This run uses the ASAP7 PDK with modified .lib files. The gates' delay, capacitance and power values were changed, so the results differ from those of the original ASAP7. The other PDK files (.lef, .gds, wire RC) are unchanged.

--- config.mk ---
export PLATFORM = asap7
export DESIGN_NAME = morse_rx
export DESIGN_NICKNAME = d
export VERILOG_FILES = /design/src/rtl/morse_rx.sv
export SDC_FILE = /design/constraint.sdc
export NUM_CORES = 1
export LEC_CHECK = 0
export BC_NLDM_LIB_FILES = /design/modified/asap7sc7p5t_AO_RVT_FF_nldm_211120.lib /design/modified/asap7sc7p5t_INVBUF_RVT_FF_nldm_220122.lib /design/modified/asap7sc7p5t_OA_RVT_FF_nldm_211120.lib /design/modified/asap7sc7p5t_SIMPLE_RVT_FF_nldm_211120.lib /design/modified/asap7sc7p5t_SEQ_RVT_FF_nldm_220123.lib
export CORE_MARGIN = 2
export CORE_UTILIZATION = 30
export CORNER = BC
export CTS_CLUSTER_SIZE = 12
export DETAILED_ROUTE_END_ITERATION = 8
export DONT_BUFFER_PORTS = 1
export PLACE_DENSITY = 0.51
export SLEW_MARGIN = 20
export SYNTH_ARGS = -nofsm -noshare
export SYNTH_HDL_FRONTEND = slang
export SYNTH_SLANG_ARGS = --single-unit
--- constraint.sdc ---
# times in ps, capacitances in fF
create_clock -name clk -period 380 [get_ports clk]
set_input_delay 57 -clock clk [delete_from_list [all_inputs] [get_ports clk]]
set_output_delay 57 -clock clk [all_outputs]
set_load 1 [all_outputs]
--- src/rtl/morse_rx.sv ---
// morse_rx: keyed-line Morse receiver (mark/space timing to dot/dash symbols).
// Define SOS_DETECT_EN to build in the S,O,S sequence tracker driving sos_sig.
module morse_rx #(
    parameter int unsigned T1MS     = 49_999,
    parameter int unsigned DOT_MIN  = 20,
    parameter int unsigned DASH_MIN = 150,
    parameter int unsigned DASH_MAX = 600,
    parameter int unsigned CHAR_GAP = 300
) (
    input  logic       clk,
    input  logic       rst_n,
    input  logic       start_sig,
    input  logic       pin_in,
    output logic       sym_valid,
    output logic [4:0] sym_code,
    output logic [2:0] sym_len,
    output logic       err_sig,
    output logic       sos_sig
);

    typedef enum logic [2:0] {
        IDLE,
        MARK,
        SPACE,
        EMIT,
        WAIT_HIGH
    } state_e;

    localparam logic [15:0] T1MS_W     = 16'(T1MS);
    localparam logic [9:0]  DOT_MIN_W  = 10'(DOT_MIN);
    localparam logic [9:0]  DASH_MIN_W = 10'(DASH_MIN);
    localparam logic [9:0]  DASH_MAX_W = 10'(DASH_MAX);
    localparam logic [9:0]  CHAR_GAP_W = 10'(CHAR_GAP);
    localparam logic [9:0]  MS_SAT     = 10'd1023;

    state_e      state_q, state_d;
    logic        meta_q, sync_q;
    logic [15:0] tick_q, tick_d;
    logic [9:0]  ms_q, ms_d;
    logic [4:0]  shift_q, shift_d;
    logic [2:0]  len_q, len_d;
    logic [4:0]  code_q, code_d;
    logic [2:0]  olen_q, olen_d;
    logic        err_q, err_d;
    logic        ev_push, ev_err;
    logic        is_glitch, is_dash, too_long, gap_done;

    assign is_glitch = ms_q < DOT_MIN_W;
    assign is_dash   = ms_q >= DASH_MIN_W;
    assign too_long  = ms_q > DASH_MAX_W;
    assign gap_done  = ms_q >= CHAR_GAP_W;

    // two-flop synchronizer for the asynchronous keyed line (idles high)
    always_ff @(posedge clk or negedge rst_n) begin
        if (!rst_n) begin
            meta_q <= 1'b1;
            sync_q <= 1'b1;
        end else begin
            meta_q <= pin_in;
            sync_q <= meta_q;
        end
    end

    // state register
    always_ff @(posedge clk or negedge rst_n) begin
        if (!rst_n) begin
            state_q <= IDLE;
        end else begin
            state_q <= state_d;
        end
    end

    // next state plus accept/error events for the current element
    always_comb begin
        state_d = state_q;
        ev_push = 1'b0;
        ev_err  = 1'b0;
        if (!start_sig) begin
            state_d = IDLE;
        end else begin
            unique case (state_q)
                IDLE: begin
                    if (!sync_q) state_d = MARK;
                end
                MARK: begin
                    if (sync_q) begin
                        if (is_glitch) begin
                            state_d = (len_q != 3'd0) ? SPACE : IDLE;
                        end else if (len_q == 3'd5) begin
                            ev_err  = 1'b1;
                            state_d = IDLE;
                        end else begin
                            ev_push = 1'b1;
                            state_d = SPACE;
                        end
                    end else if (too_long) begin
                        ev_err  = 1'b1;
                        state_d = WAIT_HIGH;
                    end
                end
                SPACE: begin
                    if (!sync_q) state_d = MARK;
                    else if (gap_done) state_d = EMIT;
                end
                EMIT: begin
                    state_d = IDLE;
                end
                WAIT_HIGH: begin
                    if (sync_q) state_d = IDLE;
                end
                default: begin
                    state_d = IDLE;
                end
            endcase
        end
    end

    // ms timebase: restarts on every state change, runs only while timing a mark or space
    always_comb begin
        tick_d = tick_q;
        ms_d   = ms_q;
        if (!start_sig || (state_d != state_q)) begin
            tick_d = '0;
            ms_d   = '0;
        end else if (state_q == MARK || state_q == SPACE) begin
            if (tick_q == T1MS_W) begin
                tick_d = '0;
                if (ms_q != MS_SAT) ms_d = ms_q + 10'd1;
            end else begin
                tick_d = tick_q + 16'd1;
            end
        end
    end

    // element shift register; completed character latched on the way into EMIT
    always_comb begin
        shift_d = shift_q;
        len_d   = len_q;
        code_d  = code_q;
        olen_d  = olen_q;
        err_d   = ev_err;
        if (!start_sig || ev_err || state_q == EMIT) begin
            shift_d = '0;
            len_d   = '0;
        end else if (ev_push) begin
            shift_d = shift_q | (5'(is_dash) << len_q);
            len_d   = len_q + 3'd1;
        end
        if (start_sig && state_q == SPACE && state_d == EMIT) begin
            code_d = shift_q;
            olen_d = len_q;
        end
    end

    // datapath registers
    always_ff @(posedge clk or negedge rst_n) begin
        if (!rst_n) begin
            tick_q  <= '0;
            ms_q    <= '0;
            shift_q <= '0;
            len_q   <= '0;
            code_q  <= '0;
            olen_q  <= '0;
            err_q   <= 1'b0;
        end else begin
            tick_q  <= tick_d;
            ms_q    <= ms_d;
            shift_q <= shift_d;
            len_q   <= len_d;
            code_q  <= code_d;
            olen_q  <= olen_d;
            err_q   <= err_d;
        end
    end

`ifdef SOS_DETECT_EN
    localparam logic [1:0] CLS_S = 2'd1;
    localparam logic [1:0] CLS_O = 2'd2;

    logic [5:0] hist_q, hist_d, hist_nx;
    logic [1:0] cls;
    logic       sos_q, sos_d;

    // classify the emitted symbol and track the last three; S,O,S fires and clears
    always_comb begin
        cls = 2'd0;
        if (olen_q == 3'd3 && code_q == 5'b00000) cls = CLS_S;
        else if (olen_q == 3'd3 && code_q == 5'b00111) cls = CLS_O;
        hist_nx = {hist_q[3:0], cls};
        hist_d  = hist_q;
        sos_d   = 1'b0;
        if (!start_sig || ev_err) begin
            hist_d = '0;
        end else if (state_q == EMIT) begin
            if (hist_nx == {CLS_S, CLS_O, CLS_S}) begin
                sos_d  = 1'b1;
                hist_d = '0;
            end else begin
                hist_d = hist_nx;
            end
        end
    end

    // SOS tracker registers
    always_ff @(posedge clk or negedge rst_n) begin
        if (!rst_n) begin
            hist_q <= '0;
            sos_q  <= 1'b0;
        end else begin
            hist_q <= hist_d;
            sos_q  <= sos_d;
        end
    end
`endif

    // outputs: pulses are masked whenever the receiver is disabled
    always_comb begin
        sym_valid = start_sig && (state_q == EMIT);
        sym_code  = code_q;
        sym_len   = olen_q;
        err_sig   = start_sig && err_q;
`ifdef SOS_DETECT_EN
        sos_sig   = start_sig && sos_q;
`else
        sos_sig   = 1'b0;
`endif
    end

endmodule

--- asap7_excerpts/config.mk ---
# Excerpt of asap7/config.mk
# A value set with ?= is a default, which the design's own settings replace.
export DONT_USE_CELLS          = *x1p*_ASAP7* *xp*_ASAP7*
export DONT_USE_CELLS          += SDF* ICG*
export MIN_ROUTING_LAYER       ?= M2
export MIN_CLK_ROUTING_LAYER   ?= M4
export MAX_ROUTING_LAYER       ?= M7
--- asap7_excerpts/tech.lef ---
# Excerpt of asap7/lef/asap7_tech_1x_201209.lef
LAYER M1
  TYPE ROUTING ;
  DIRECTION VERTICAL ;
  PITCH 0.036 ;
  WIDTH 0.018 ;
END M1
LAYER M2
  TYPE ROUTING ;
  DIRECTION HORIZONTAL ;
  WIDTH 0.018 ;
  PITCH 0.045 0.036 ;
END M2
LAYER M3
  TYPE ROUTING ;
  DIRECTION VERTICAL ;
  PITCH 0.036 ;
  WIDTH 0.018 ;
END M3
LAYER M4
  TYPE ROUTING ;
  DIRECTION HORIZONTAL ;
  PITCH 0.048 ;
  WIDTH 0.024 ;
END M4
LAYER M5
  TYPE ROUTING ;
  DIRECTION VERTICAL ;
  PITCH 0.048 ;
  WIDTH 0.024 ;
END M5
LAYER M6
  TYPE ROUTING ;
  DIRECTION HORIZONTAL ;
  PITCH 0.064 ;
  WIDTH 0.032 ;
END M6
LAYER M7
  TYPE ROUTING ;
  DIRECTION VERTICAL ;
  PITCH 0.064 ;
  WIDTH 0.032 ;
  TYPE ROUTING ;
  DIRECTION VERTICAL ;
END M7
# Excerpt of asap7/lef/asap7sc7p5t_28_R_1x_220121a.lef
SITE asap7sc7p5t
  CLASS CORE ;
  SIZE 0.054 BY 0.270 ;
END asap7sc7p5t
--- asap7_excerpts/setRC.tcl ---
# Excerpt of asap7/setRC.tcl
# Resistance in kohm and capacitance in fF, per um of wire. Final timing uses extracted values instead.
set_layer_rc -layer M2 -resistance 4.62311E-02 -capacitance 1.84542E-01
set_layer_rc -layer M3 -resistance 3.63251E-02 -capacitance 1.53955E-01
set_layer_rc -layer M4 -resistance 2.03083E-02 -capacitance 1.89434E-01
set_layer_rc -layer M5 -resistance 1.93005E-02 -capacitance 1.71593E-01
set_layer_rc -layer M6 -resistance 1.18619E-02 -capacitance 1.76146E-01
set_layer_rc -layer M7 -resistance 1.25311E-02 -capacitance 1.47030E-01
set_wire_rc -signal -resistance 3.23151E-02 -capacitance 1.73323E-01
set_wire_rc -clock -resistance 5.13971E-02 -capacitance 1.44549E-01
--- asap7_excerpts/modified/cells.lib ---
/* modified .lib (not the original values) */
/* Excerpt of the modified library that the flow read. It holds, for a selection of cell families,
   the type with the most total area after synthesis of run 1. It also covers part of the worst
   setup path after synthesis of run 1. Some of that path's arcs have their delay table, with only
   the index points near the path's slews and loads. Where several tables fit an arc's edges, the
   slowest sets its delay; tables that set no delay on this path are left out. Further tables are
   examples, with their first few index points only. Units and nominal conditions, the same in each
   file, are given once. Everything else is left out. */
/* /design/modified/asap7sc7p5t_AO_RVT_FF_nldm_211120.lib (modified) */
library (asap7sc7p5t_AO_RVT_FF_nldm_211120) {
  delay_model : table_lookup;
  capacitive_load_unit (1,ff);
  leakage_power_unit : "1pW";
  time_unit : "1ps";
  voltage_unit : "1V";
  input_threshold_pct_fall : 50;
  input_threshold_pct_rise : 50;
  nom_voltage : 0.77;
  output_threshold_pct_fall : 50;
  output_threshold_pct_rise : 50;
  slew_lower_threshold_pct_fall : 10;
  slew_lower_threshold_pct_rise : 10;
  slew_upper_threshold_pct_fall : 90;
  slew_upper_threshold_pct_rise : 90;
  lu_table_template (delay_template_7x7_x1) {
    variable_1 : input_net_transition;
    variable_2 : total_output_net_capacitance;
  }
  cell (AO21x1_ASAP7_75t_R) {
    area : 0.08748;
    leakage_power () {
      value : 112.361;
    }
    pin (Y) {
      direction : output;
      function : "(A1 * A2) + (B)";
      max_capacitance : 46.08;
      timing () {
        related_pin : "B";
        timing_sense : positive_unate;
        timing_type : combinational;
        when : "(!A1 * A2)";
        cell_rise (delay_template_7x7_x1) {
          index_1 ("5, 10, 20");
          index_2 ("0.72, 1.44");
          values ( \
            "7.2401, 8.73439", \
            "8.28226, 9.75688", \
            "9.76731, 11.2724" \
          );
        }
      }
    }
    pin (A1) {
      direction : input;
      capacitance : 0.545607;
      rise_capacitance : 0.545607;
      fall_capacitance : 0.538205;
    }
    pin (A2) {
      direction : input;
      capacitance : 0.558072;
      rise_capacitance : 0.558072;
      fall_capacitance : 0.557921;
    }
    pin (B) {
      direction : input;
      capacitance : 0.558327;
      rise_capacitance : 0.5516;
      fall_capacitance : 0.558327;
    }
  }
}
/* /design/modified/asap7sc7p5t_INVBUF_RVT_FF_nldm_220122.lib (modified) */
library (asap7sc7p5t_INVBUF_RVT_FF_nldm_211120) {
  lu_table_template (delay_template_7x7_x1) {
    variable_1 : input_net_transition;
    variable_2 : total_output_net_capacitance;
  }
  cell (BUFx2_ASAP7_75t_R) {
    area : 0.0729;
    leakage_power () {
      value : 148.733;
    }
    pin (Y) {
      direction : output;
      function : "A";
      max_capacitance : 92.16;
      timing () {
        related_pin : "A";
        timing_sense : positive_unate;
        timing_type : combinational;
        cell_rise (delay_template_7x7_x1) {
          index_1 ("5, 10, 20");
          index_2 ("5.76, 11.52");
          values ( \
            "13.6653, 19.1749", \
            "14.7577, 20.2663", \
            "16.6803, 22.1881" \
          );
        }
      }
    }
    pin (A) {
      direction : input;
      capacitance : 0.467404;
      rise_capacitance : 0.467404;
      fall_capacitance : 0.467132;
    }
  }
  cell (INVx1_ASAP7_75t_R) {
    area : 0.04374;
    leakage_power () {
      value : 38.161;
    }
    pin (Y) {
      direction : output;
      function : "!A";
      max_capacitance : 46.08;
      timing () {
        related_pin : "A";
        timing_sense : negative_unate;
        timing_type : combinational;
        cell_rise (delay_template_7x7_x1) {
          index_1 ("5, 10");
          index_2 ("0.72, 1.44");
          values ( \
            "2.83143, 3.90805", \
            "3.63719, 4.82483" \
          );
        }
      }
    }
    pin (A) {
      direction : input;
      capacitance : 0.560647;
      rise_capacitance : 0.560616;
      fall_capacitance : 0.560647;
    }
  }
}
/* /design/modified/asap7sc7p5t_OA_RVT_FF_nldm_211120.lib (modified) */
library (asap7sc7p5t_OA_RVT_FF_nldm_211120) {
  lu_table_template (delay_template_7x7_x1) {
    variable_1 : input_net_transition;
    variable_2 : total_output_net_capacitance;
  }
  power_lut_template (power_template_7x7_x1) {
    variable_1 : input_transition_time;
    variable_2 : total_output_net_capacitance;
  }
  cell (OA21x2_ASAP7_75t_R) {
    area : 0.10206;
    leakage_power () {
      value : 214.291;
    }
    pin (Y) {
      direction : output;
      function : "(A1 * B) + (A2 * B)";
      max_capacitance : 92.16;
      timing () {
        related_pin : "A1";
        timing_sense : positive_unate;
        timing_type : combinational;
        cell_rise (delay_template_7x7_x1) {
          index_1 ("5, 10");
          index_2 ("1.44, 2.88");
          values ( \
            "10.0993, 11.7333", \
            "11.0429, 12.6774" \
          );
        }
      }
      internal_power () {
        related_pin : "B";
        when : "(!A1 * A2)";
        rise_power (power_template_7x7_x1) {
          index_1 ("5, 10");
          index_2 ("1.44, 2.88, 5.76");
          values ( \
            "0.172458, 0.180439, 0.189333", \
            "0.167772, 0.175223, 0.184589" \
          );
        }
      }
    }
    pin (A1) {
      direction : input;
      capacitance : 0.686376;
      rise_capacitance : 0.677233;
      fall_capacitance : 0.686376;
    }
    pin (A2) {
      direction : input;
      capacitance : 0.719824;
      rise_capacitance : 0.719824;
      fall_capacitance : 0.719747;
    }
    pin (B) {
      direction : input;
      capacitance : 0.706316;
      rise_capacitance : 0.706316;
      fall_capacitance : 0.69847;
    }
  }
}
/* /design/modified/asap7sc7p5t_SIMPLE_RVT_FF_nldm_211120.lib (modified) */
library (asap7sc7p5t_SIMPLE_RVT_FF_nldm_250407) {
  lu_table_template (delay_template_7x7) {
    variable_1 : input_net_transition;
    variable_2 : total_output_net_capacitance;
  }
  power_lut_template (power_template_7x7) {
    variable_1 : input_transition_time;
    variable_2 : total_output_net_capacitance;
  }
  cell (AND3x1_ASAP7_75t_R) {
    area : 0.08748;
    cell_leakage_power : 75.4443;
    leakage_power () {
      value : 75.4443;
    }
    pin (Y) {
      direction : output;
      function : "(A * B * C)";
      max_capacitance : 46.08;
      timing () {
        related_pin : "C";
        timing_sense : positive_unate;
        timing_type : combinational;
        cell_rise (delay_template_7x7) {
          index_1 ("10, 20");
          index_2 ("0.72, 1.44, 2.88");
          values ( \
            "17.2699, 19.7922, 24.1131", \
            "18.4325, 20.9633, 25.2959" \
          );
        }
      }
    }
    pin (A) {
      direction : input;
      capacitance : 0.699055;
      rise_capacitance : 0.698092;
      fall_capacitance : 0.699055;
    }
    pin (B) {
      direction : input;
      capacitance : 0.655318;
      rise_capacitance : 0.655318;
      fall_capacitance : 0.643365;
    }
    pin (C) {
      direction : input;
      capacitance : 0.690596;
      rise_capacitance : 0.690596;
      fall_capacitance : 0.677821;
    }
  }
  cell (AND3x4_ASAP7_75t_R) {
    area : 0.20412;
    pin (Y) {
      direction : output;
      function : "(A * B * C)";
      max_capacitance : 184.32;
      timing () {
        related_pin : "A";
        timing_sense : positive_unate;
        timing_type : combinational;
        cell_rise (delay_template_7x7) {
          index_1 ("5, 10, 20");
          index_2 ("2.88, 5.76");
          values ( \
            "18.3393, 21.2031", \
            "19.6678, 22.5304", \
            "22.3526, 25.2035" \
          );
        }
      }
    }
    pin (A) {
      direction : input;
      capacitance : 1.16123;
      rise_capacitance : 1.15906;
      fall_capacitance : 1.16123;
    }
    pin (B) {
      direction : input;
      capacitance : 1.11356;
      rise_capacitance : 1.11356;
      fall_capacitance : 1.07902;
    }
    pin (C) {
      direction : input;
      capacitance : 1.15152;
      rise_capacitance : 1.15152;
      fall_capacitance : 1.1158;
    }
  }
  cell (NAND2x1_ASAP7_75t_R) {
    area : 0.08748;
    cell_leakage_power : 119.027;
    leakage_power () {
      value : 119.027;
    }
    pin (Y) {
      direction : output;
      function : "(!A) + (!B)";
      max_capacitance : 46.08;
      timing () {
        related_pin : "A";
        timing_sense : negative_unate;
        timing_type : combinational;
        cell_fall (delay_template_7x7) {
          index_1 ("10, 20");
          index_2 ("1.44, 2.88, 5.76");
          values ( \
            "4.83327, 6.58794, 10.0335", \
            "5.63582, 7.63861, 11.2179" \
          );
        }
      }
      internal_power () {
        related_pin : "B";
        rise_power (power_template_7x7) {
          index_1 ("5, 10, 20");
          index_2 ("0.72, 1.44, 2.88");
          values ( \
            "0.186474, 0.203877, 0.219799", \
            "0.170076, 0.185174, 0.202735", \
            "0.164278, 0.17331, 0.185428" \
          );
        }
      }
    }
    pin (A) {
      direction : input;
      capacitance : 1.2732;
      rise_capacitance : 1.2732;
      fall_capacitance : 1.23347;
    }
    pin (B) {
      direction : input;
      capacitance : 1.27505;
      rise_capacitance : 1.27315;
      fall_capacitance : 1.27505;
    }
  }
  cell (NOR2x1_ASAP7_75t_R) {
    area : 0.08748;
    cell_leakage_power : 46.3316;
    leakage_power () {
      value : 46.3316;
    }
    pin (Y) {
      direction : output;
      function : "(!A * !B)";
      max_capacitance : 46.08;
      timing () {
        related_pin : "A";
        timing_sense : negative_unate;
        timing_type : combinational;
        cell_rise (delay_template_7x7) {
          index_1 ("5, 10, 20");
          index_2 ("0.72, 1.44");
          values ( \
            "4.39324, 5.61638", \
            "5.18236, 6.44454", \
            "6.199, 7.70387" \
          );
        }
      }
    }
    pin (A) {
      direction : input;
      capacitance : 1.23107;
      rise_capacitance : 1.18961;
      fall_capacitance : 1.23107;
    }
    pin (B) {
      direction : input;
      capacitance : 1.24773;
      rise_capacitance : 1.24773;
      fall_capacitance : 1.24552;
    }
  }
  cell (OR3x1_ASAP7_75t_R) {
    area : 0.08748;
    cell_leakage_power : 87.368;
    leakage_power () {
      value : 87.368;
    }
    pin (Y) {
      direction : output;
      function : "(A) + (B) + (C)";
      max_capacitance : 46.08;
      timing () {
        related_pin : "A";
        timing_sense : positive_unate;
        timing_type : combinational;
        cell_rise (delay_template_7x7) {
          index_1 ("5, 10, 20");
          index_2 ("0.72, 1.44, 2.88");
          values ( \
            "5.49204, 6.63636, 8.78119", \
            "6.26571, 7.41147, 9.56043", \
            "7.32248, 8.48474, 10.6631" \
          );
        }
      }
    }
    pin (A) {
      direction : input;
      capacitance : 0.581789;
      rise_capacitance : 0.581789;
      fall_capacitance : 0.580696;
    }
    pin (B) {
      direction : input;
      capacitance : 0.545736;
      rise_capacitance : 0.535299;
      fall_capacitance : 0.545736;
    }
    pin (C) {
      direction : input;
      capacitance : 0.575179;
      rise_capacitance : 0.563515;
      fall_capacitance : 0.575179;
    }
  }
  cell (TIEHIx1_ASAP7_75t_R) {
    area : 0.04374;
    cell_leakage_power : 1.36646;
    leakage_power () {
      value : 1.36646;
    }
    pin (H) {
      direction : output;
      function : "1";
    }
  }
  cell (XNOR2x2_ASAP7_75t_R) {
    area : 0.16038;
    cell_leakage_power : 321.079;
    leakage_power () {
      value : 321.079;
    }
    pin (Y) {
      direction : output;
      function : "(A * B) + (!A * !B)";
      max_capacitance : 92.16;
      timing () {
        related_pin : "A";
        timing_sense : non_unate;
        timing_type : combinational;
        cell_rise (delay_template_7x7) {
          index_1 ("5, 10");
          index_2 ("1.44, 2.88, 5.76");
          values ( \
            "11.8191, 13.1115, 15.4319", \
            "12.4777, 13.7732, 16.0912" \
          );
        }
      }
    }
    pin (A) {
      direction : input;
      capacitance : 0.919904;
      rise_capacitance : 0.914455;
      fall_capacitance : 0.919904;
    }
    pin (B) {
      direction : input;
      capacitance : 0.862189;
      rise_capacitance : 0.862189;
      fall_capacitance : 0.780484;
    }
  }
}
/* /design/modified/asap7sc7p5t_SEQ_RVT_FF_nldm_220123.lib (modified) */
library (asap7sc7p5t_SEQ_RVT_FF_nldm_220123) {
  lu_table_template (delay_template_7x7) {
    variable_1 : input_net_transition;
    variable_2 : total_output_net_capacitance;
  }
  power_lut_template (passive_power_template_7x1) {
    variable_1 : input_transition_time;
  }
  cell (DFFASRHQNx1_ASAP7_75t_R) {
    area : 0.37908;
    leakage_power () {
      value : 316.514;
    }
    pin (QN) {
      direction : output;
      function : "IQN";
      max_capacitance : 46.08;
      timing () {
        related_pin : "CLK";
        timing_sense : non_unate;
        timing_type : rising_edge;
        cell_rise (delay_template_7x7) {
          index_1 ("5, 10");
          index_2 ("0.72, 1.44");
          values ( \
            "36.205, 39.6663", \
            "37.6898, 41.161" \
          );
        }
      }
    }
    pin (CLK) {
      direction : input;
      capacitance : 0.483026;
      rise_capacitance : 0.483026;
      fall_capacitance : 0.48284;
      internal_power () {
        when : "(!D * !RESETN * !SETN * !QN)";
        rise_power (passive_power_template_7x1) {
          index_1 ("5, 10, 20");
          values ( \
            "0.257565, 0.253838, 0.250228" \
          );
        }
      }
    }
    pin (D) {
      direction : input;
      capacitance : 0.598492;
      rise_capacitance : 0.598492;
      fall_capacitance : 0.595691;
    }
    pin (RESETN) {
      direction : input;
      capacitance : 0.770793;
      rise_capacitance : 0.770793;
      fall_capacitance : 0.768291;
    }
    pin (SETN) {
      direction : input;
      capacitance : 1.11788;
      rise_capacitance : 1.11563;
      fall_capacitance : 1.11788;
    }
    ff (IQN,IQNN) {
      clear : "!SETN";
      clocked_on : "CLK";
      next_state : "!D";
      preset : "!RESETN";
    }
  }
}
# results with the modified .lib
== Word level (Yosys, flattened, before mapping) ==
Cells that the tools add are included.

* Register bits after elaboration: 48
* Input bits: 4
* Logic and storage cells: 77
* Output and inout bits: 11

* Shifts and indexed selects: 1
* Add/sub/neg operators: 3
* Equality and inequality tests: 9
* Reductions and logical operators: 16
* Bitwise gates (word level): 1
* $lt $le $gt $ge: 4
* Multiplexer cells: 33

{| class="wikitable"
|+ Operators with widths
! operator !! count
|-
| two-way mux 16 bit || 3
|-
| two-way mux 10 bit || 4
|-
| two-way mux 3 bit || 9
|-
| adder 16 x 1 -> 16 bit (second input constant) || 1
|-
| == test 16 bit (second input constant) || 1
|-
| one-hot mux 3 bit (4 select lines) || 1
|-
| two-way mux 1 bit || 11
|-
| adder 10 x 1 -> 10 bit (second input constant) || 1
|-
| >= comparator 10 x 8 -> 1 bit (second input constant) || 1
|-
| >= comparator 10 x 9 -> 1 bit (second input constant) || 1
|-
| > comparator 10 bit (second input constant) || 1
|-
| < comparator 10 x 5 -> 1 bit (second input constant) || 1
|-
| two-way mux 5 bit || 2
|-
| != test 10 bit (second input constant) || 1
|-
| == test 3 x 2 -> 1 bit (second input constant) || 3
|-
| nonzero test 2 bit || 4
|-
| == test 3 bit (second input constant) || 2
|-
| two-way mux 2 bit || 3
|-
| OR 5 bit || 1
|-
| left shift 1 x 3 -> 5 bit || 1
|-
| logical AND 1 bit || 4
|-
| logical OR 1 bit || 4
|-
| adder 3 x 1 -> 3 bit (second input constant) || 1
|-
| == test 3 x 1 -> 1 bit (second input constant) || 1
|-
| other kinds (5) || 5
|}

== Depth between registers and ports, before layout ==
Gate-level depths: netlist of run 1.

* Word-level depth: 10
* Gate-level depth with buffers: 10
* Gate-level depth less buffers: 6

== Worst setup path before layout of run 1 ==
Ideal clock, no wire load.

* Path kind: in2reg
* Start: in start_sig
* End: reg ms_q[1]
* Path buffers: 3
* Setup time: 14.4 ps
* Stages on the path: 9
* Arrival: 166.0 ps
* Required time: 365.6 ps
* Setup slack: 199.6 ps
* Cell sequence: BUFx2 NAND2x1 INVx1 AND4x2 AND3x1 AO21x1 BUFx6f BUFx12f AND3x4

* Longest elaborated chain between the ends: 5
* Elaborated cells on any way between the ends: 9
* Those cells by class: eq/ne: 1; mux: 2; reduce/logical: 6

{| class="wikitable"
|+ RTL lines
! element !! RTL line !! source
|-
| from (decl) || 12 || <nowiki>input logic start_sig,</nowiki>
|-
| two-way mux 3 bit || 78 || <nowiki>if (!start_sig) begin</nowiki>
|-
| != test 3 bit || 122 || <nowiki>if (!start_sig || (state_d != state_q)) begin</nowiki>
|-
| logical OR 1 bit (*) || 122 ||
|-
| nonzero test 2 bit (no source line) || -- ||
|-
| AND reduction 3 bit (no source line) || -- ||
|-
| to (signal assigned) || 167 || <nowiki>ms_q <= ms_d;</nowiki>
|-
| to (decl) || 39 || <nowiki>logic [9:0] ms_q, ms_d;</nowiki>
|}

Every way passes the cells marked *; elsewhere a longest branch is shown, timed or not.
A chain may end at the register's enable or synchronous reset.

== Worst setup path in the final report of run 1 ==
* Start: reg ms_q[3]
* End: reg ms_q[0]

* Longest elaborated chain between the ends: 9
* Elaborated cells on any way between the ends: 18
* Those cells by class: order compare: 3; eq/ne: 2; mux: 8; reduce/logical: 5

{| class="wikitable"
|+ RTL lines
! element !! RTL line !! source
|-
| >= comparator 10 x 9 -> 1 bit (tied with other cells) || 51 || <nowiki>assign gap_done = ms_q >= CHAR_GAP_W;</nowiki>
|-
| two-way mux 3 bit (tied with other cells) || 103 || <nowiki>else if (gap_done) state_d = EMIT;</nowiki>
|-
| two-way mux 3 bit (on tied branches) || 102, 86 ||
|-
| one-hot mux 3 bit (4 select lines) || 81 || <nowiki>unique case (state_q)</nowiki>
|-
| two-way mux 3 bit || 78 ||
|-
| != test 3 bit || 122 ||
|-
| logical OR 1 bit || 122 ||
|-
| nonzero test 2 bit (no source line) || -- ||
|-
| AND reduction 3 bit (no source line) || -- ||
|}

Several ways; a longest one is shown, not always the timed one.

== Cells and area after synthesis of run 1, for the excerpt's cell types ==
{| class="wikitable"
|+ Instances and area
! cell type !! count !! total area (sq um)
|-
| DFFASRHQNx1 || 48 || 18.196
|-
| OA21x2 || 23 || 2.347
|-
| NAND2x1 || 24 || 2.100
|-
| OR3x1 || 20 || 1.750
|-
| INVx1 || 34 || 1.487
|-
| NOR2x1 || 15 || 1.312
|-
| BUFx2 || 17 || 1.239
|-
| AND3x1 || 13 || 1.137
|-
| XNOR2x2 || 6 || 0.962
|-
| AND3x4 || 4 || 0.816
|-
| AO21x1 || 9 || 0.787
|-
| TIEHIx1 || 1 || 0.044
|-
| other types (22) || 83 || 9.492
|-
| all cells || 297 || 41.670
|}

== Worst setup path after synthesis of run 1, arc by arc ==
Ideal clock, no wire load.

* Path kind: in2reg
* Input arrival: 57.0 ps

{| class="wikitable"
|+ Arc by arc
! cell type !! pins !! edge in and out !! input transition (ps) !! fanout !! output load (fF) !! arc delay (ps)
|-
| BUFx2 || A->Y || rise->rise || 0.0 || 8 || 6.57 || 13.3
|-
| NAND2x1 || A->Y || rise->fall || 15.8 || 3 || 1.70 || 5.6
|-
| INVx1 || A->Y || fall->rise || 7.2 || 1 || 0.70 || 3.2
|-
| AND4x2 || A->Y || rise->rise || 3.7 || 3 || 2.45 || 25.1
|-
| AND3x1 || C->Y || rise->rise || 14.7 || 1 || 0.55 || 17.2
|-
| AO21x1 || B->Y || rise->rise || 8.0 || 1 || 1.08 || 8.6
|-
| BUFx6f || A->Y || rise->rise || 6.8 || 8 || 7.38 || 10.1
|-
| BUFx12f || A->Y || rise->rise || 7.6 || 10 || 8.27 || 9.5
|-
| AND3x4 || A->Y || rise->rise || 6.0 || 1 || 0.60 || 16.3
|}

* Arrival: 166.0 ps
* Required time: 365.6 ps
* Setup slack: 199.6 ps

# results with the modified .lib
==> impl_metrics.json, run 1 <==
{
  "end_kind": "register",
  "worstPathCellList": "NOR2x1 -> AND5x1 -> AO221x1 -> AND3x1 -> AO21x1 -> AND3x4",
  "core_um2": 136,
  "critPathKind": "register to register",
  "ys_async_sr_fraction_pct": 100,
  "yosysSeqAreaShare_pct": 43.7,
  "layout.cells.most_common_list": "48 x DFFASRHQNx1, 48 x TIEHIx1, 34 x INVx1, 24 x NAND2x1, 23 x OA21x2",
  "drv_cap": 0,
  "p_clk_share_pct": 54.3,
  "nets": 327,
  "vias_per_cell": 6.25,
  "postCtsSetupBuffers": 0,
  "power_frac_seq_pct": 39.8,
  "clk_latency_ps": 31,
  "num_rows": 43,
  "die_y_um": 15.8,
  "n_fill_cell": 647,
  "cts_buffers": 5,
  "fin_cells": 410,
  "drt_first_pass_iters": 4,
  "cts_sinks": 48,
  "post_synth.cell_area_avg_um2": 0.140,
  "finalCriticalPeriod_ps": 244,
  "hp-class": "input pin to asynchronous set/reset pin",
  "drc": 0,
  "period_share_pct": 64.3,
  "initial_core_util_pct": 30.6,
  "ys_warn_count": 1,
  "p_sw_mw": 0.0733,
  "cp.arrival_ps": 262,
  "postRouteWirelength_um": 701,
  "num_antenna_cells": 0,
  "grt_pass1_wl_um": 1180,
  "p_leak_nw": 31.3,
  "placed_area_um2": 43.5,
  "setup_violations": 0,
  "synthFlopType": "DFFASRHQNx1",
  "finalClockSkew_ps": 2.16,
  "total_power_mw": 0.206,
  "cts_root_buf": "BUFx4",
  "slew_headroom_pct": 65.2,
  "cts.htree.levels": 2,
  "fp.dieArea_um2": 249,
  "clkTransAtPathRegs_ps": 15,
  "wl_m2_um": 301,
  "slew_violations": 0,
  "status": "completed",
  "worstMarginPinSlew_ps": 111,
  "combPwrFrac_pct": 5.9,
  "grt_max_degree": 49,
  "yosys.area.top_type_share_pct": 43.7,
  "routedWlPerCell_um": 1.71,
  "io_buffers": 0,
  "cts_buffer_depth": 2,
  "worst_hold_slack_ps": 9.99,
  "fmax_ghz": 4.10,
  "drive_above_1_share_pct": 21.3,
  "post-dp-hpwl_um": 488,
  "die_x_um": 15.8,
  "synthCells": 297,
  "boundaryPins": 15,
  "irDropWorstVdd_mv": 1.34,
  "cp_top_family": "simple AND/OR/NAND/NOR gates",
  "regArea_um2": 18.2,
  "track_usage_pct": 3.65,
  "cp_slowest_cell": "DFFASRHQNx1",
  "hold_buffers": 0,
  "dp_cells": 402,
  "mappedNetlistArea_um2": 41.7,
  "area_growth_pct": 6.82,
  "antenna_left": 0,
  "ys_seq_elements": 48,
  "rsz0062_at_grt": "no",
  "overflow": 0,
  "multi_input_area_um2": 19.2,
  "cts_tree": "done",
  "hold_violations": 0,
  "ctsResizeCount": 0,
  "ys_types": 34,
  "gp_congestion": 0.528,
  "fin_area_um2": 44.5,
  "drt_iter0_drc": 92,
  "grt_pass1_vias": 2398,
  "cp_max_fo": 26,
  "synth_top_area_cell": "DFFASRHQNx1",
  "start_kind": "register",
  "power-per-cell-area_nw_per_um2": 4620,
  "cp.required_ps": 398,
  "wl_m3_um": 341,
  "via_count": 2562,
  "synth_area_leaders": "DFFASRHQNx1 44%, OA21x2 5.6%, NAND2x1 5.0%",
  "swShare_pct": 35.6,
  "setup_tns_ps": 0,
  "wl_m4_um": 42,
  "cp.buffers_inverters": 0,
  "max_stage_delay_ps": 67,
  "p_int_mw": 0.132
}
[power by group through the flow]
| stage | registers, mW | clock network [mW] | logic, mW |
|---|---|---|---|
| finish | 0.0819 | 0.112 | 0.0121 |
| global route | 0.0819 | 0.122 | 0.0131 |
| CTS | 0.0819 | 0.116 | 0.0120 |
| detailed placement | 0.0840 | 0 | 0.0120 |
| global placement | 0.0840 | 0 | 0.0120 |
| floorplan | 0.0837 | 0 | 0.0146 |
[registers in the layout (all words and copies together) (netlist names), 3 cells and up]
signal	count
sym_code	5
tick_q	16
sym_len	3
state_q	3
len_q	3
shift_q	5
ms_q	10
[worst paths after layout]
check,startpoint,to,slack (ps),cells past startpoint
worst max-delay path,ms_q[3],ms_q[0],136,6
worst min-delay path,rst_n,sym_code[3],10,0
worst max register to register,ms_q[3],ms_q[0],136,6
worst min register to register,meta_q,sync_q,27,1
max in group asynchronous,rst_n,sync_q,333,0
min in group clk,pin_in,meta_q,13,0
[logic make-up after synthesis]
kind of cell | Yosys count | share of synthesized area, %
other cells | 2 | 0.210
simple gates | 121 | 28.4
buf+inv | 62 | 10.1
compound gates | 56 | 14.5
xor+xnor | 8 | 3.08
flops | 48 | 43.7
[through the flow]
stage,utilization (%),worst slack (ps)
3_3_place_gp,32.0,141
4_1_cts,32.7,137
2_1_floorplan,-,200
5_1_grt,32.7,128
3_5_place_dp,32.0,140
6_report,32.7,136
[routing by layer]
layer / global-route usage (%) / share of wire (%) / up-vias
M1: - / - / 1004
M4: 1.35 / 6.0 / 13
M6: 0 / 0 / 0
M7: 0 / 0 / -
M5: 1.12 / 2.1 / 0
M2: 8.35 / 43 / 1475
M3: 7.03 / 49 / 70
[synthesized netlist by cell type (8+ instances only)]
master / instances
INVx1: 34
BUFx2: 17
OA211x2: 8
OR3x1: 20
AND2x2: 11
NAND2x1: 24
AND3x1: 13
AO21x1: 9
DFFASRHQNx1: 48
NOR2x1: 15
OR4x1: 11
OA21x2: 23
[area by class of cell]
cell class	instances	share of cell area [%]
Tie cell	49	4.81
Clock buffer	7	2.10
Sequential cell	48	40.9
Clock inverter	1	0.164
Multi-Input combinational cell	185	43.1
Inverter	34	3.34
Tap cell	86	5.63
Note: power is estimated with default switching activity, not from simulation.
==> run 2, diff against run 1 <==
Clock period 380 ps to 240 ps, I/O delays scaled along.
# results with the modified .lib
==> run 2 against run 1 <==
Net effect: register-to-register slack got worse by 100 ps; die area unchanged; first-iteration DRC count decreased by 33%; non-clock buffer count increased by 15; fmax increased by 17%; cell area increased by 2.6%; clock-buffer cell count decreased by 1; combinational power increased by 130%; critical path depth unchanged; global-route usage about the same; sequential share of layout area decreased by 1.0 points; flip-flop and latch count unchanged; critical endpoint is now ms_q[1].
==> impl_metrics.json, run 2 (synthesized netlist as in run 1, its figures left out) <==
{
  "finalCriticalPeriod_ps": 208,
  "vias_per_cell": 6.25,
  "drc": 0,
  "drv_cap": 0,
  "critPathKind": "register to register",
  "n_fill_cell": 660,
  "postRouteWirelength_um": 719,
  "fin_cells": 425,
  "cts_sinks": 48,
  "cp.arrival_ps": 228,
  "area_growth_pct": 9.59,
  "io_buffers": 0,
  "grt_max_degree": 49,
  "post-dp-hpwl_um": 513,
  "final_util_pct": 33.6,
  "cts_buffers": 5,
  "worstMarginPinSlew_ps": 117,
  "cts_tree": "done",
  "clkTransAtPathRegs_ps": 15,
  "period_share_pct": 86.8,
  "core_um2": 136,
  "cts.htree.levels": 2,
  "rsz0062_at_grt": "no",
  "power-per-cell-area_nw_per_um2": 6860,
  "total_power_mw": 0.313,
  "track_usage_pct": 3.68,
  "largest_reg_flops": 16,
  "num_rows": 43,
  "drt_iter0_drc": 62,
  "cp_max_fo": 17,
  "clk_latency_ps": 31,
  "hold_violations": 0,
  "setup_tns_ps": 0,
  "cp.required_ps": 260,
  "gp_congestion": 0.541,
  "irDropWorstVdd_mv": 2.19,
  "setup_violations": 0,
  "initial_core_util_pct": 30.6,
  "finalClockSkew_ps": 2.19,
  "slew_headroom_pct": 63.3,
  "grt_pass1_vias": 2448,
  "boundaryPins": 15,
  "fmax_ghz": 4.80,
  "top_regs": "tick_q (16), ms_q (10)",
  "antenna_left": 0,
  "dp_cells": 414,
  "routedWlPerCell_um": 1.69,
  "drt_first_pass_iters": 3,
  "p_leak_nw": 34.2,
  "overflow": 0,
  "die_y_um": 15.8,
  "grt_pass1_wl_um": 1180,
  "ctsResizeCount": 0,
  "hp-class": "input pin to register",
  "num_antenna_cells": 0,
  "end_kind": "register",
  "top_register": "tick_q",
  "drive_above_1_share_pct": 24.8,
  "start_kind": "register",
  "die_x_um": 15.8,
  "slew_violations": 0,
  "layout.cells.most_common_list": "48 x DFFASRHQNx1, 48 x TIEHIx1, 34 x INVx1, 24 x NAND2x1, 23 x OA21x2",
  "nets": 342,
  "fp.dieArea_um2": 249,
  "status": "completed",
  "cts_root_buf": "BUFx4",
  "via_count": 2656,
  "cts_buffer_depth": 2
}
run 2: cell types whose count changed in the layout (fill, tap and decap cells not counted), sizes merged:
cell and change:
BUF +14, INV +1
run 2: metal layers:
metal / wire length [um] / track usage (%) / share of wire [%] / vias to the layer above
M2: 314 / 8.25 / 44 / 1531
M1: - / - / - / 1034
M6: 0 / 0 / 0 / 0
M4: 41 / 1.52 / 5.7 / 18
M3: 346 / 7.03 / 48 / 73
M5: 17 / 1.21 / 2.4 / 0
M7: 0 / 0 / 0 / -
run 2: per-stage QoR:
stage	setup WS, ps	instance area, um2	hold slack, ps
final	31.6	45.7	1.24
after global routing	27.1	45.7	0.236
after CTS	30.9	45.7	0.636
after detailed placement	34.2	44.6	26.3
after global placement	38.6	44.6	26.3
after floorplan	60.5	43.7	10.7
run 2: critical path, stage by stage, from the launching register on:
cell and delay, ps:
DFFASRHQNx1 62, AND4x1 28, AO221x1 22, AND3x1 19
AO21x1 23, BUFx6f 16, AND3x4 21
run 2: final timing paths:
kind / from / end / slack, ps / cells after the start
worst max register to register: ms_q[2] / ms_q[1] / 32 / 6
worst min-delay path: start_sig / err_q / 1 / 2
worst max-delay path: ms_q[2] / ms_q[1] / 32 / 6
min in group asynchronous: rst_n / sym_len[2] / 22 / 1
worst min register to register: meta_q / sync_q / 28 / 1
max in group asynchronous: rst_n / meta_q / 169 / 1
run 2: power by group:
part	internal, mW	switching, mW
clock network	0.0529	0.104
logic	0.00441	0.0228
registers	0.128	0.00106
run 2: what timing repair did:
| item | in CTS | in global routing |
|---|---|---|
| hold buffers | 3 | 0 |
| setup buffers | 0 | 0 |
| endpoints found under the hold margin | 49 | 0 |
run 2: area by class of cell:
| type | count | area, um2 | area share [%] |
|---|---|---|---|
| clock buffer | 6 | 0.627 | 1.37 |
| clock inverter | 2 | 0.204 | 0.447 |
| inverter | 34 | 1.49 | 3.26 |
| multi-input combinational | 185 | 19.2 | 42.0 |
| sequential | 48 | 18.2 | 39.8 |
| tap | 86 | 2.51 | 5.49 |
| tie | 49 | 2.14 | 4.69 |
| timing repair buffer | 15 | 1.33 | 2.91 |
==> run 3, diff against run 2 <==
Settings changed: CORE_UTILIZATION 30 to 61, PLACE_DENSITY 0.51 to 0.84.
# results with the modified .lib
==> run 3 against run 2 <==
Net effect: via count increased by 1.1%; non-clock buffer count decreased by 3; clock power increased by 3%; critical path type unchanged; highest routed layer unchanged.
==> impl_metrics.json, run 3 (synthesized netlist as in run 1, its figures left out) <==
{
  "status": "completed",
  "p_sw_mw": 0.127,
  "core_um2": 66.5,
  "drc": 0,
  "irDropWorstVdd_mv": 2.44,
  "clk_latency_ps": 30,
  "cts_root_buf": "BUFx2",
  "cp.required_ps": 257,
  "cp_slowest_cell": "DFFASRHQNx1",
  "postRouteWirelength_um": 636,
  "via_count": 2685,
  "cts_buffer_depth": 2,
  "hold_violations": 0,
  "fmax_ghz": 5.01,
  "slew_headroom_pct": 66.2,
  "nets": 339,
  "hp-class": "input pin to register",
  "p_leak_nw": 33.5,
  "antenna_left": 0,
  "boundaryPins": 15,
  "slew_violations": 0,
  "period_share_pct": 83.1,
  "cts_sinks": 48,
  "gp_congestion": 0.567,
  "p_clk_share_pct": 50.9,
  "power-per-cell-area_nw_per_um2": 7060,
  "cp_max_fo": 26,
  "ctsResizeCount": 0,
  "io_buffers": 0,
  "drive_above_1_share_pct": 24.1,
  "swShare_pct": 40.2,
  "drt_first_pass_iters": 3,
  "pre_cts_ws_ps": 45.5,
  "finalCriticalPeriod_ps": 199,
  "setup_slack_ps": 40.5,
  "num_antenna_cells": 0,
  "cp_top_family": "simple AND/OR/NAND/NOR gates",
  "wl_m4_um": 51,
  "initial_core_util_pct": 62.7,
  "setup_tns_ps": 0,
  "largest_reg_flops": 16,
  "setup_violations": 0,
  "wl_m2_um": 243,
  "drv_cap": 0,
  "vias_per_cell": 6.78,
  "start_kind": "register",
  "cts_buffers": 5,
  "end_kind": "register",
  "wl_m3_um": 328,
  "grt_pass1_vias": 2428,
  "final_util_pct": 67.1,
  "power_frac_seq_pct": 40.8,
  "grt_max_degree": 49,
  "overflow": 0,
  "post-dp-hpwl_um": 458,
  "num_rows": 30,
  "die_y_um": 12.3,
  "top_regs": "tick_q (16), ms_q (10)",
  "cp.buffers_inverters": 1,
  "fp.dieArea_um2": 150,
  "max_stage_delay_ps": 56,
  "drt_iter0_drc": 130,
  "crit_path_frequent_cell": "AO21x1",
  "p_int_mw": 0.188,
  "routedWlPerCell_um": 1.61,
  "grt_pass1_wl_um": 1110,
  "critPathKind": "register to register",
  "finalClockSkew_ps": 4.27,
  "rsz0062_at_grt": "no",
  "n_fill_cell": 346,
  "track_usage_pct": 5.45,
  "worstPathCellList": "AND2x2 -> AO21x1 -> AND4x2 -> AND3x1 -> AO21x1 -> BUFx3 -> AND3x4",
  "cts.htree.levels": 2,
  "cts_tree": "done",
  "combPwrFrac_pct": 8.2,
  "die_x_um": 12.3,
  "top_register": "tick_q",
  "clkTransAtPathRegs_ps": 24,
  "worstMarginPinSlew_ps": 108,
  "layout.cells.most_common_list": "48 x DFFASRHQNx1, 48 x TIEHIx1, 34 x INVx1, 24 x NAND2x1, 23 x OA21x2",
  "area_growth_pct": 7.14,
  "cp.arrival_ps": 217
}
[run 3: cell types whose count changed in the layout (fill, tap and decap cells not counted), sizes merged]
cell  delta
BUF      -3
[run 3: routing by layer]
metal | track usage, % | part of all wire (%) | vias to the layer above
M7 | 0 | 0 | -
M3 | 10.9 | 52 | 127
M5 | 1.38 | 2.0 | 0
M2 | 12.7 | 38 | 1519
M6 | 0 | 0 | 0
M4 | 1.59 | 8.0 | 11
M1 | - | - | 1028
[run 3: cell type report]
| class | instances | area [um2] | area share [%] |
|---|---|---|---|
| tie | 49 | 2.14 | 4.80 |
| timing repair buffer | 12 | 1.01 | 2.25 |
| tap | 60 | 1.75 | 3.92 |
| sequential | 48 | 18.2 | 40.8 |
| clock buffer | 6 | 0.685 | 1.53 |
| clock inverter | 2 | 0.204 | 0.457 |
| inverter | 34 | 1.49 | 3.33 |
| multi-input combinational | 185 | 19.2 | 42.9 |
[run 3: through the flow]
stage | hold slack, ps | power (mW) | cells | area, um2
5_1_grt | 1.72 | 0.326 | 396 | 44.6
4_1_cts | 2.20 | 0.315 | 396 | 44.6
3_5_place_dp | 20.7 | 0.152 | 385 | 43.5
6_report | 3.01 | 0.315 | 396 | 44.6
3_3_place_gp | 21.5 | 0.152 | 385 | 43.5
2_1_floorplan | 10.7 | 0.156 | 344 | 43.7
[run 3: worst paths after layout]
path	from	end	slack (ps)	cells past startpoint
setup / recovery	sync_q	tick_q[5]	41	7
hold / removal	start_sig	err_q	3	2
setup reg to reg	sync_q	tick_q[5]	41	7
hold reg to reg	meta_q	sync_q	28	1
max in group asynchronous	rst_n	sync_q	172	1
min in group asynchronous	rst_n	tick_q[15]	17	1
[run 3: power groups by stage]
stage | Clock (mW) | Combinational, mW | Sequential [mW]
2_1_floorplan | 0 | 0.0231 | 0.132
3_3_place_gp | 0 | 0.0193 | 0.133
3_5_place_dp | 0 | 0.0193 | 0.133
4_1_cts | 0.161 | 0.0257 | 0.129
5_1_grt | 0.169 | 0.0282 | 0.129
6_report | 0.161 | 0.0260 | 0.129
[run 3: what timing repair did]
action                    4_1_cts  5_1_grt
setup buffers                   0        0
hold endpoints to repair       49        0
hold buffers                    3        0
